## src/rtl/pipe_pkg.sv

```systemverilog
// Shared definitions for the pipeline stage register: held-data state
// encoding and the default channel widths / bubble instruction.
package pipe_pkg;

    localparam int PC_W_DEF    = 32;
    localparam int INSTR_W_DEF = 32;

    localparam logic [31:0] NOP_INSTR_DEF = 32'h0000_0000;

    // EMPTY: nothing held; ONE: main entry valid; TWO: main plus skid entry.
    typedef enum logic [1:0] {
        ST_EMPTY = 2'd0,
        ST_ONE   = 2'd1,
        ST_TWO   = 2'd2
    } pipe_state_e;

endpackage

```

## src/rtl/pipe_skid_slot.sv

```systemverilog
// Single valid+data holding register with load and clear.
// On clear the bits selected by CLR_MASK take CLR_VAL and the rest keep
// their value, so the main entry can show a bubble instruction while
// keeping its last program counter.
module pipe_skid_slot #(
    parameter int              DW       = 64,
    parameter logic [DW-1:0]   RST_VAL  = '0,
    parameter logic [DW-1:0]   CLR_MASK = '0,
    parameter logic [DW-1:0]   CLR_VAL  = '0
) (
    input  logic          CLK,
    input  logic          RST_N,
    input  logic          load_i,
    input  logic          clear_i,
    input  logic [DW-1:0] data_i,
    output logic          valid_o,
    output logic [DW-1:0] data_o
);

    logic          valid_q;
    logic [DW-1:0] data_q;

    // Slot storage: clear wins over load so a kill can never be overridden.
    always_ff @(posedge CLK or negedge RST_N) begin
        if (!RST_N) begin
            valid_q <= 1'b0;
            data_q  <= RST_VAL;
        end else if (clear_i) begin
            valid_q <= 1'b0;
            data_q  <= (data_q & ~CLR_MASK) | (CLR_VAL & CLR_MASK);
        end else if (load_i) begin
            valid_q <= 1'b1;
            data_q  <= data_i;
        end
    end

    assign valid_o = valid_q;
    assign data_o  = data_q;

endmodule

```

## src/rtl/pipe_stage_reg.sv

```systemverilog
// One-deep pipeline register for a pc/instruction pair with valid/ready
// handshakes on both sides and a synchronous flush.
// Build option: PIPE_STAGE_SKID_EN adds a skid entry so that in_ready is a
// pure register output (no combinational path from out_ready). Without it
// in_ready = out_ready || !out_valid.
module pipe_stage_reg
    import pipe_pkg::*;
#(
    parameter int                 PC_W      = PC_W_DEF,
    parameter int                 INSTR_W   = INSTR_W_DEF,
    parameter logic [INSTR_W-1:0] NOP_INSTR = INSTR_W'(NOP_INSTR_DEF)
) (
    input  logic               CLK,
    input  logic               RST_N,
    input  logic               in_valid,
    output logic               in_ready,
    input  logic [PC_W-1:0]    pc_in,
    input  logic [INSTR_W-1:0] instr_in,
    input  logic               flush,
    output logic               out_valid,
    input  logic               out_ready,
    output logic [PC_W-1:0]    pc_out,
    output logic [INSTR_W-1:0] instr_out
);

    localparam int DW = PC_W + INSTR_W;

    // Main entry resets to pc=0 / bubble; clearing replaces only the
    // instruction field with the bubble, leaving pc_out as it was.
    localparam logic [DW-1:0] MAIN_RST_VAL  = {{PC_W{1'b0}}, NOP_INSTR};
    localparam logic [DW-1:0] MAIN_CLR_MASK = {{PC_W{1'b0}}, {INSTR_W{1'b1}}};
    localparam logic [DW-1:0] MAIN_CLR_VAL  = {{PC_W{1'b0}}, NOP_INSTR};

    pipe_state_e   state_q;
    pipe_state_e   state_d;
    logic          in_xfer_s;
    logic          out_xfer_s;
    logic          main_load_s;
    logic          main_clear_s;
    logic          main_valid_s;
    logic [DW-1:0] main_din_s;
    logic [DW-1:0] main_data_s;
`ifdef PIPE_STAGE_SKID_EN
    logic          skid_load_s;
    logic          skid_clear_s;
    logic          main_from_skid_s;
    logic          skid_valid_s;
    logic [DW-1:0] skid_data_s;
`endif

    assign in_xfer_s  = in_valid && in_ready;
    assign out_xfer_s = out_valid && out_ready;

    // Next-state and slot control; flush overrides every other event.
    always_comb begin
        state_d          = state_q;
        main_load_s      = 1'b0;
        main_clear_s     = 1'b0;
`ifdef PIPE_STAGE_SKID_EN
        skid_load_s      = 1'b0;
        skid_clear_s     = 1'b0;
        main_from_skid_s = 1'b0;
`endif
        if (flush) begin
            state_d      = ST_EMPTY;
            main_clear_s = 1'b1;
`ifdef PIPE_STAGE_SKID_EN
            skid_clear_s = 1'b1;
`endif
        end else begin
            case (state_q)
                ST_EMPTY: begin
                    if (in_xfer_s) begin
                        main_load_s = 1'b1;
                        state_d     = ST_ONE;
                    end else begin
                        state_d     = ST_EMPTY;
                    end
                end
                ST_ONE: begin
                    if (in_xfer_s && out_xfer_s) begin
                        // New pair replaces the one leaving this edge.
                        main_load_s = 1'b1;
                        state_d     = ST_ONE;
                    end
`ifdef PIPE_STAGE_SKID_EN
                    else if (in_xfer_s) begin
                        // Downstream stalled: park the new pair in the skid.
                        skid_load_s = 1'b1;
                        state_d     = ST_TWO;
                    end
`endif
                    else if (out_xfer_s) begin
                        main_clear_s = 1'b1;
                        state_d      = ST_EMPTY;
                    end else begin
                        state_d      = ST_ONE;
                    end
                end
`ifdef PIPE_STAGE_SKID_EN
                ST_TWO: begin
                    if (out_xfer_s) begin
                        // Skid moves into main; no input accepted in TWO.
                        main_load_s      = 1'b1;
                        main_from_skid_s = 1'b1;
                        skid_clear_s     = 1'b1;
                        state_d          = ST_ONE;
                    end else begin
                        state_d          = ST_TWO;
                    end
                end
`endif
                default: begin
                    state_d      = ST_EMPTY;
                    main_clear_s = 1'b1;
`ifdef PIPE_STAGE_SKID_EN
                    skid_clear_s = 1'b1;
`endif
                end
            endcase
        end
    end

    // Held-data state register.
    always_ff @(posedge CLK or negedge RST_N) begin
        if (!RST_N) begin
            state_q <= ST_EMPTY;
        end else begin
            state_q <= state_d;
        end
    end

`ifdef PIPE_STAGE_SKID_EN
    assign main_din_s = main_from_skid_s ? skid_data_s : {pc_in, instr_in};

    pipe_skid_slot #(
        .DW       (DW),
        .RST_VAL  ({DW{1'b0}}),
        .CLR_MASK ({DW{1'b0}}),
        .CLR_VAL  ({DW{1'b0}})
    ) u_skid (
        .CLK     (CLK),
        .RST_N   (RST_N),
        .load_i  (skid_load_s),
        .clear_i (skid_clear_s),
        .data_i  ({pc_in, instr_in}),
        .valid_o (skid_valid_s),
        .data_o  (skid_data_s)
    );

    assign in_ready = ~skid_valid_s;
`else
    assign main_din_s = {pc_in, instr_in};
    assign in_ready   = out_ready | ~main_valid_s;
`endif

    pipe_skid_slot #(
        .DW       (DW),
        .RST_VAL  (MAIN_RST_VAL),
        .CLR_MASK (MAIN_CLR_MASK),
        .CLR_VAL  (MAIN_CLR_VAL)
    ) u_main (
        .CLK     (CLK),
        .RST_N   (RST_N),
        .load_i  (main_load_s),
        .clear_i (main_clear_s),
        .data_i  (main_din_s),
        .valid_o (main_valid_s),
        .data_o  (main_data_s)
    );

    assign out_valid           = main_valid_s;
    assign {pc_out, instr_out} = main_data_s;

endmodule

```

## config.mk

```make
export PLATFORM = asap7
export DESIGN_NAME = pipe_stage_reg
export DESIGN_NICKNAME = d
export VERILOG_FILES = /design/src/rtl/pipe_pkg.sv /design/src/rtl/pipe_skid_slot.sv /design/src/rtl/pipe_stage_reg.sv
export SDC_FILE = /design/constraint.sdc
export NUM_CORES = 1
export LEC_CHECK = 0
export ABC_AREA = 1
export CAP_MARGIN = 20
export CORE_MARGIN = 2
export CORE_UTILIZATION = 58
export CORNER = TC
export CTS_CLUSTER_SIZE = 30
export DETAILED_ROUTE_END_ITERATION = 8
export DONT_BUFFER_PORTS = 1
export GPL_ROUTABILITY_DRIVEN = 0
export PLACE_DENSITY = 0.85
export SYNTH_ARGS = -nofsm -noshare
export SYNTH_HDL_FRONTEND = slang
export SYNTH_SLANG_ARGS = --single-unit
```

## constraint.sdc

```tcl
# times in ps, capacitances in fF
create_clock -name CLK -period 630 [get_ports CLK]
set_clock_uncertainty 20 [all_clocks]
set_input_delay 94.5 -clock CLK [delete_from_list [all_inputs] [get_ports CLK]]
set_output_delay 94.5 -clock CLK [all_outputs]
set_load 0.5 [all_outputs]
```

# Yosys cells after proc, flatten, opt, wreduce, memory -nomap -nowiden
# Cells that the tools add are included.
# totals
regBits,67
wordCells,31
input_bits,69
# op_classes
reduce_logical,6
bitwise,3
n_eq_ne,1
mux,17
# op_table
op,count
32-bit 2-to-1 mux,2
1-bit 2-to-1 mux,11
1-bit one-hot mux with 2 select lines,2
2-bit one-hot mux with 2 select lines,1
1-bit logical AND,3
"2-bit by 1-bit equality test with 1-bit output, second input constant",1
2-bit zero test,1
2-bit 2-to-1 mux,1
1-bit NOT,2
2-bit AND reduction,1
2-bit nonzero test,1
1-bit bitwise OR,1

# Longest topological paths before layout
# Gate-level depths: netlist of run 1.
# logic_depth
word_depth,9
depth_mapped,7
mapped_depth_nobuf,6

# Hierarchy
# Synthesis of run 1 repeated with hierarchy kept, for this count alone.
# unflattened
cells_unflattened,367
hier_area_um2,65.391
# by_module_without_submodules
module,seq_area_each_um2,cells_per_inst,area_each_um2,n_inst
pipe_skid_slot,24.640,352,63.700,1
pipe_stage_reg,0.379,15,1.691,1

# Worst setup path after synthesis of run 1
# Ideal clock, no wire load.
# synth_path
kind,input-to-reg
startpoint,input port out_ready
endpoint,"register u_main.data_q[21], in the netlist u_main.data_o[21]"
cell_stages,6
setup_time_ps,26.4
t_arrival_ps,225.2
slack_ps,358.3
path_cell_list,INVx1 > NOR2x1 > AOI21x1 > INVx2 > BUFx3 > AOI21x1
# synth_between
elab_chain_cells,7
word_cells_on_any_way,14
# synth_lines
item,line,text
"start, declared",pipe_stage_reg.sv:21,"input logic out_ready,"
1-bit bitwise OR,pipe_stage_reg.sv:154,assign in_ready = out_ready | ~main_valid_s;
1-bit logical AND,pipe_stage_reg.sv:51,assign in_xfer_s = in_valid && in_ready;
1-bit logical AND,pipe_stage_reg.sv:81,if (in_xfer_s && out_xfer_s) begin
1-bit 2-to-1 mux,pipe_stage_reg.sv:81,
1-bit one-hot mux with 2 select lines,pipe_stage_reg.sv:71,case (state_q)
1-bit 2-to-1 mux,pipe_stage_reg.sv:64,if (flush) begin
32-bit 2-to-1 mux / 2-bit nonzero test (equally long branches),n/a,
"end signal, assigned",pipe_skid_slot.sv:30,data_q <= (data_q & ~CLR_MASK) | (CLR_VAL & CLR_MASK);
"end signal, assigned",pipe_skid_slot.sv:33,data_q <= data_i;
"end, declared",pipe_skid_slot.sv:21,logic [DW-1:0] data_q;
# Several ways; a longest one is shown, not always the timed one.
# A chain may end at the register's enable or synchronous reset.

# Final worst setup path of run 1
# layout_path
startpoint,"register u_main.valid_q, in the netlist u_main.valid_o"
endpoint,"register u_main.data_q[52], in the netlist u_main.data_o[52]"
# layout_between
elab_chain_cells,9
word_cells_on_any_way,15
# layout_lines
item,line,text
"start, declared",pipe_skid_slot.sv:20,logic valid_q;
"start signal, assigned",pipe_skid_slot.sv:26,valid_q <= 1'b0;
"start signal, assigned",pipe_skid_slot.sv:29,valid_q <= 1'b0;
"start signal, assigned",pipe_skid_slot.sv:32,valid_q <= 1'b1;
1-bit NOT,pipe_stage_reg.sv:154,
1-bit bitwise OR,pipe_stage_reg.sv:154,
1-bit logical AND,pipe_stage_reg.sv:51,
1-bit logical AND,pipe_stage_reg.sv:81,
1-bit 2-to-1 mux,pipe_stage_reg.sv:81,
1-bit one-hot mux with 2 select lines,pipe_stage_reg.sv:71,
1-bit 2-to-1 mux,pipe_stage_reg.sv:64,
1-bit NOT (no line),n/a,
2-bit AND reduction (no line) (*),n/a,
# Every way passes the cells marked *; elsewhere a longest branch is shown, timed or not.

==> reports/results.ini, run 1 <==
[clocking]
clock-sinks=66
root_buffer=BUFx2
cts_buffers=9
htreeDepth=3
insertion_delay_ps=63
cts_tree=done
path_clk_slew_ps=36
cts.path.max_buffers=2

[synthesis]
synth_top_cell_area_share_pct=48.89
synthDistinctLibCells=20
yosysTopAreaCell=DFFASRHQNx1
synth_simple_gate_area_share_pct=24.62
netlist_instances=310
synthAdderAreaFrac_pct=0
synth.area.top_cells=DFFASRHQNx1, NAND3x1, OAI21x1
yosys_most_used_dff=DFFASRHQNx1
synth_xor_area_share_pct=0
syn-cell-area_um2=51.18
syn_avg_cell_area_um2=0.1651
async_flop_share_pct=100.0
synth_compound_area_share_pct=15.64
synth_seq_cells=66
yosys_warnings=1
yosysSeqAreaShare_pct=48.89
synth_common_cells=DFFASRHQNx1, INVx1, OAI21x1
synth_comb_area_leader=simple AND/OR/NAND/NOR gates

[cells_and_area]
area_growth_pct=8.632
antenna_cells=0
fin_nets=441
drive_above_1_share_pct=10.34
stdcell_area_um2=55.59

[floorplan]
start_util_pct=60.02
io_pins=135
fp.coreArea_um2=85.26
die_w_um=13.39
row_count=34
die_height_um=13.39
die-area_um2=179.4

[timing]
tns_ps=0
holdWs_ps=8.314
min_period_over_period_pct=61.13
rsz0062_at_grt=false
tightest_slew_ps=209.8
fmax_mhz=2596
slew_headroom_pct=34.45
period_minus_slack_ps=385.1
setup_viol=0
slew_viol_final=0
setup_ws_ps=244.9
finalHoldViolations=0

[worst_setup_path]
regToRegEndpoint=u_main.data_o[52]
required_ps=664
arrival_ps=419
reg2reg_slack_ps=245
crit_path_end_kind=flop
worstSetupPathType=reg2reg
r2r-start=u_main.valid_o
critical_path_peak_fanout=53
reg2reg_depth=5
crit_path_start=u_main.valid_o
critPathLaunchType=flop

[drt]
drt_iter0_markers=54
drtAntennaViolNets=0
vias=2959
wl_per_cell_um=2.382
wirelength_um=1060
viasPerCell=6.649
drc=0
drt_first_pass_iters=4

[grt]
grt_max_degree=67
grt_pass1_vias=2897
gr-usage-m4_pct=4.808
overflow=0
grt_pass1_wl_um=1622
grt_usage_pct=7.192
grt_use_m2_pct=13.88
busiest_layer=M2
m3_usage_pct=12.57

[run_status]
status=complete, no violations

[worst_hold_path]
min_to=state_q[0]
min-delay-start=in_valid
hold_class=in2reg
worstHoldPathCells=2

[power]
power_density_nw_per_um2=4650
peakVddDrop_mv=1.326
p_leak_uw=0.03044

[placed_design]
pre_cts_slack_ps=262.2
post_dp_cell_area_um2=53.87
port_buffers=0
dpl.hpwl_um=821

[flow_run]
drv_cap=0

-- state kept, by name, summed over array words and instances (netlist names) --
register        cells
u_main.valid_o      1
state_q             1
u_main.data_o      64
-- report_power, final --
group | total (uW) | switching [uW] | leakage (uW) | internal (uW)
logic | 54.0 | 38.0 | 0.0182 | 16.0
clock network | 77.7 | 47.4 | 0.00167 | 30.3
registers | 127 | 13.5 | 0.0106 | 113
total | 258 | 98.8 | 0.0304 | 160
-- per-layer routing --
layer  share of wire, %  wire length, um
M7                    0                0
M6                    0                0
M5                   11              118
M4                   13              143
M3                   43              454
M2                   32              344
-- worst max-delay path by stage --
stage / slack [ps] / cells past startpoint / to
6_report: 245 / 5 / u_main.data_o[52]
5_1_grt: 241 / 6 / u_main.data_o[52]
4_1_cts: 259 / 4 / u_main.data_o[44]
3_5_place_dp: 262 / 5 / u_main.data_o[12]
3_3_place_gp: 265 / 5 / u_main.data_o[8]
2_1_floorplan: 358 / 6 / u_main.data_o[21]
-- cell families after synthesis --
| group | Yosys count |
|---|---|
| AO/OA/AOI/OAI | 69 |
| buffers and inverters | 87 |
| flip-flops | 66 |
| other | 1 |
| AND/OR/NAND/NOR | 87 |
-- layout by cell type, fill, tap and decap left out, types with 2 or more instances in the layout --
master / Yosys / final
INVx4: 2 / 3
DFFASRHQNx1: 66 / 66
BUFx2: 4 / 10
INVx1: 66 / 65
AOI21x1: 18 / 18
NAND3x1: 38 / 38
NAND3x2: 10 / 10
NOR2x2: 2 / 2
NAND2x1: 33 / 33
BUFx8: 0 / 2
NOR2x1: 2 / 2
INVx5: 0 / 2
INVx3: 0 / 3
OAI21x1: 49 / 49
TIEHIx1: 1 / 66
-- through the flow --
| stage | total power (uW) | utilization, % | cells |
|---|---|---|---|
| 2_1_floorplan | 179.4 | - | 375 |
| 3_3_place_gp | 180.9 | 63.18 | 427 |
| 3_5_place_dp | 182.6 | 63.18 | 427 |
| 4_1_cts | 261.1 | 65.20 | 445 |
| 5_1_grt | 268.9 | 65.20 | 445 |
| 6_report | 258.5 | 65.20 | 445 |
-- what timing repair did --
item	CTS	global route
setup buffers	0	0
endpoints found under the hold margin	67	0
hold buffers	2	0
-- layout make-up --
class / count / area [um2]
multi-input combinational: 156 / 20.60
clock inverter: 5 / 0.4374
tap: 68 / 1.983
clock buffer: 11 / 1.035
inverter: 69 / 3.149
sequential: 66 / 25.02
fill: 450 / 29.67
timing repair buffer: 4 / 0.4811
tie: 66 / 2.887
-- worst max-delay path, cell delays in order (launching register included) --
cell         delay, ps
DFFASRHQNx1         85
OAI21x1             35
NOR2x2              64
BUFx6f              66
NAND3x1             43
OAI21x1             17
Note: power is estimated with default switching activity, not from simulation.
==> inputs of run 2 (changes only) <==
- CORE_UTILIZATION: 58 -> 57
- PLACE_DENSITY: 0.85 -> 0.87
- clock period: 630 -> 354 ps (I/O delays scaled with it)
==> run 2 against run 1 <==
The flow now finishes with violations (setup timing); sequential power increased by 79%; utilization increased by 12 points; sequential share of layout area decreased by 7.4 points; first-iteration DRC count increased by 70%; setup slack got worse by 280 ps; combinational power increased by 140%; critical path type unchanged.
==> reports/results.ini, run 2 (synthesis gave the netlist of run 1 again) <==
[run_status]
status=complete, but fails checks
violations=setup timing

[grt]
overflow=0
grt_max_degree=65
grt_usage_pct=7.833
grt_pass1_vias=3389
grt_pass1_wl_um=1816

[cells_and_area]
drive_above_1_share_pct=34.62
fin_nets=583
largest_reg_flops=64
final_cell_mix=BUFx2, DFFASRHQNx1, TIEHIx1, INVx1, OAI21x1
n_fill_cell=331
final_common_cell=BUFx2
stdcell_area_um2=66.57
area_growth_pct=30.09
antenna_cells=0

[clocking]
cts_hold_buffers=101
root_buffer=BUFx2
cts_setup_buffers=0
cts_tree=done
clock-sinks=66
htreeDepth=3
insertion_delay_ps=61
cts.path.max_buffers=2
cts_buffers=9
path_clk_slew_ps=32

[timing]
rsz0062_at_grt=false
period_minus_slack_ps=384.9
holdWs_ps=5.380
slew_viol_final=0
min_period_over_period_pct=108.7
setup_ws_ps=-30.93
fmax_mhz=2598
finalHoldViolations=0
tightest_slew_ps=271.1
slew_headroom_pct=15.27
setup_viol=31

[drt]
drt_iter0_markers=92
drt_first_pass_iters=4
vias=3601
drc=0
drtAntennaViolNets=0
m2_length_um=371
wl_per_cell_um=2.085
m3_length_um=591
viasPerCell=6.156
wirelength_um=1220
wl_m4_um=171

[floorplan]
start_util_pct=59.33
die-area_um2=181.6
io_pins=135
die_height_um=13.48
fp.coreArea_um2=86.26
die_w_um=13.48
row_count=34

[power]
switching_power_uw=177.8
power_density_nw_per_um2=7519
p_int_uw=322.8
total_power_uw=500.6
sw_frac_of_total_pct=35.51
p_leak_uw=0.04440
p_comb_share_pct=26.3
p_clk_share_pct=28.4
p_seq_share_pct=45.3
peakVddDrop_mv=2.558

[placed_design]
post_dp_cell_area_um2=54.60
dpl.hpwl_um=828.7
port_buffers=0

[worst_setup_path]
critPathLaunchType=flop
worstSetupPathType=reg2reg
required_ps=387
crit_path_end_kind=flop
arrival_ps=418
critical_path_peak_fanout=64

[worst_hold_path]
hold_class=in2reg

[flow_run]
drv_cap=0

==> run 2: changes by cell type in the layout (fill, tap and decap cells not counted), sizes merged <==
cell / delta
BUF: +144
INV: -4
==> run 2: critical path: stages, from the launching register on <==
cell and delay, ps:
DFFASRHQNx1 84, OAI21x1 32, NOR2x2 27, BUFx24 37, NAND3x1 55, BUFx2 30
OAI21x1 10
==> run 2: path summary, 6_finish.rpt <==
path,start,end,slack [ps],cells after the start
max,u_main.valid_o,u_main.data_o[7],-31,6
min,instr_in[25],u_main.data_o[25],5,4
max reg2reg,u_main.valid_o,u_main.data_o[7],-31,6
min reg2reg,u_main.data_o[14],u_main.data_o[14],34,1
max in group asynchronous,RST_N,u_main.data_o[19],226,5
min in group asynchronous,RST_N,state_q[0],9,4
==> run 2: routing by layer <==
metal,up-vias,global-route usage [%],part of all wire (%)
M7,-,0,0
M6,0,0,0
M5,2,3.288,7.0
M4,80,4.565,14
M3,294,15.33,48
M2,1932,15.47,30
M1,1293,-,-
==> run 2: final cells by class <==
cell class / count / area (um2) / share of cell area (%)
multi-input combinational: 156 / 20.60 / 30.95
tap: 68 / 1.983 / 2.979
tie: 66 / 2.887 / 4.336
inverter: 69 / 3.149 / 4.731
timing repair buffer: 146 / 11.45 / 17.19
clock inverter: 1 / 0.07290 / 0.1095
sequential: 66 / 25.02 / 37.58
clock buffer: 13 / 1.414 / 2.124
==> run 2: power groups by stage <==
stage / Clock, uW / Sequential [uW] / Combinational, uW
after floorplan: 0 / 228 / 91.2
after global placement: 0 / 231 / 94.7
after detailed placement: 0 / 232 / 96.4
after CTS: 143 / 226 / 123
after global routing: 149 / 229 / 140
final: 142 / 227 / 131
==> run 2: metrics by stage <==
stage	instances	setup slack [ps]	setup TNS [ps]	util, %
6_report	585	-30.93	-444.0	77.18
5_1_grt	585	11.88	0	77.18
4_1_cts	545	66.64	0	73.80
3_5_place_dp	430	76.71	0	63.30
3_3_place_gp	430	79.69	0	63.30
2_1_floorplan	375	91.34	0	-
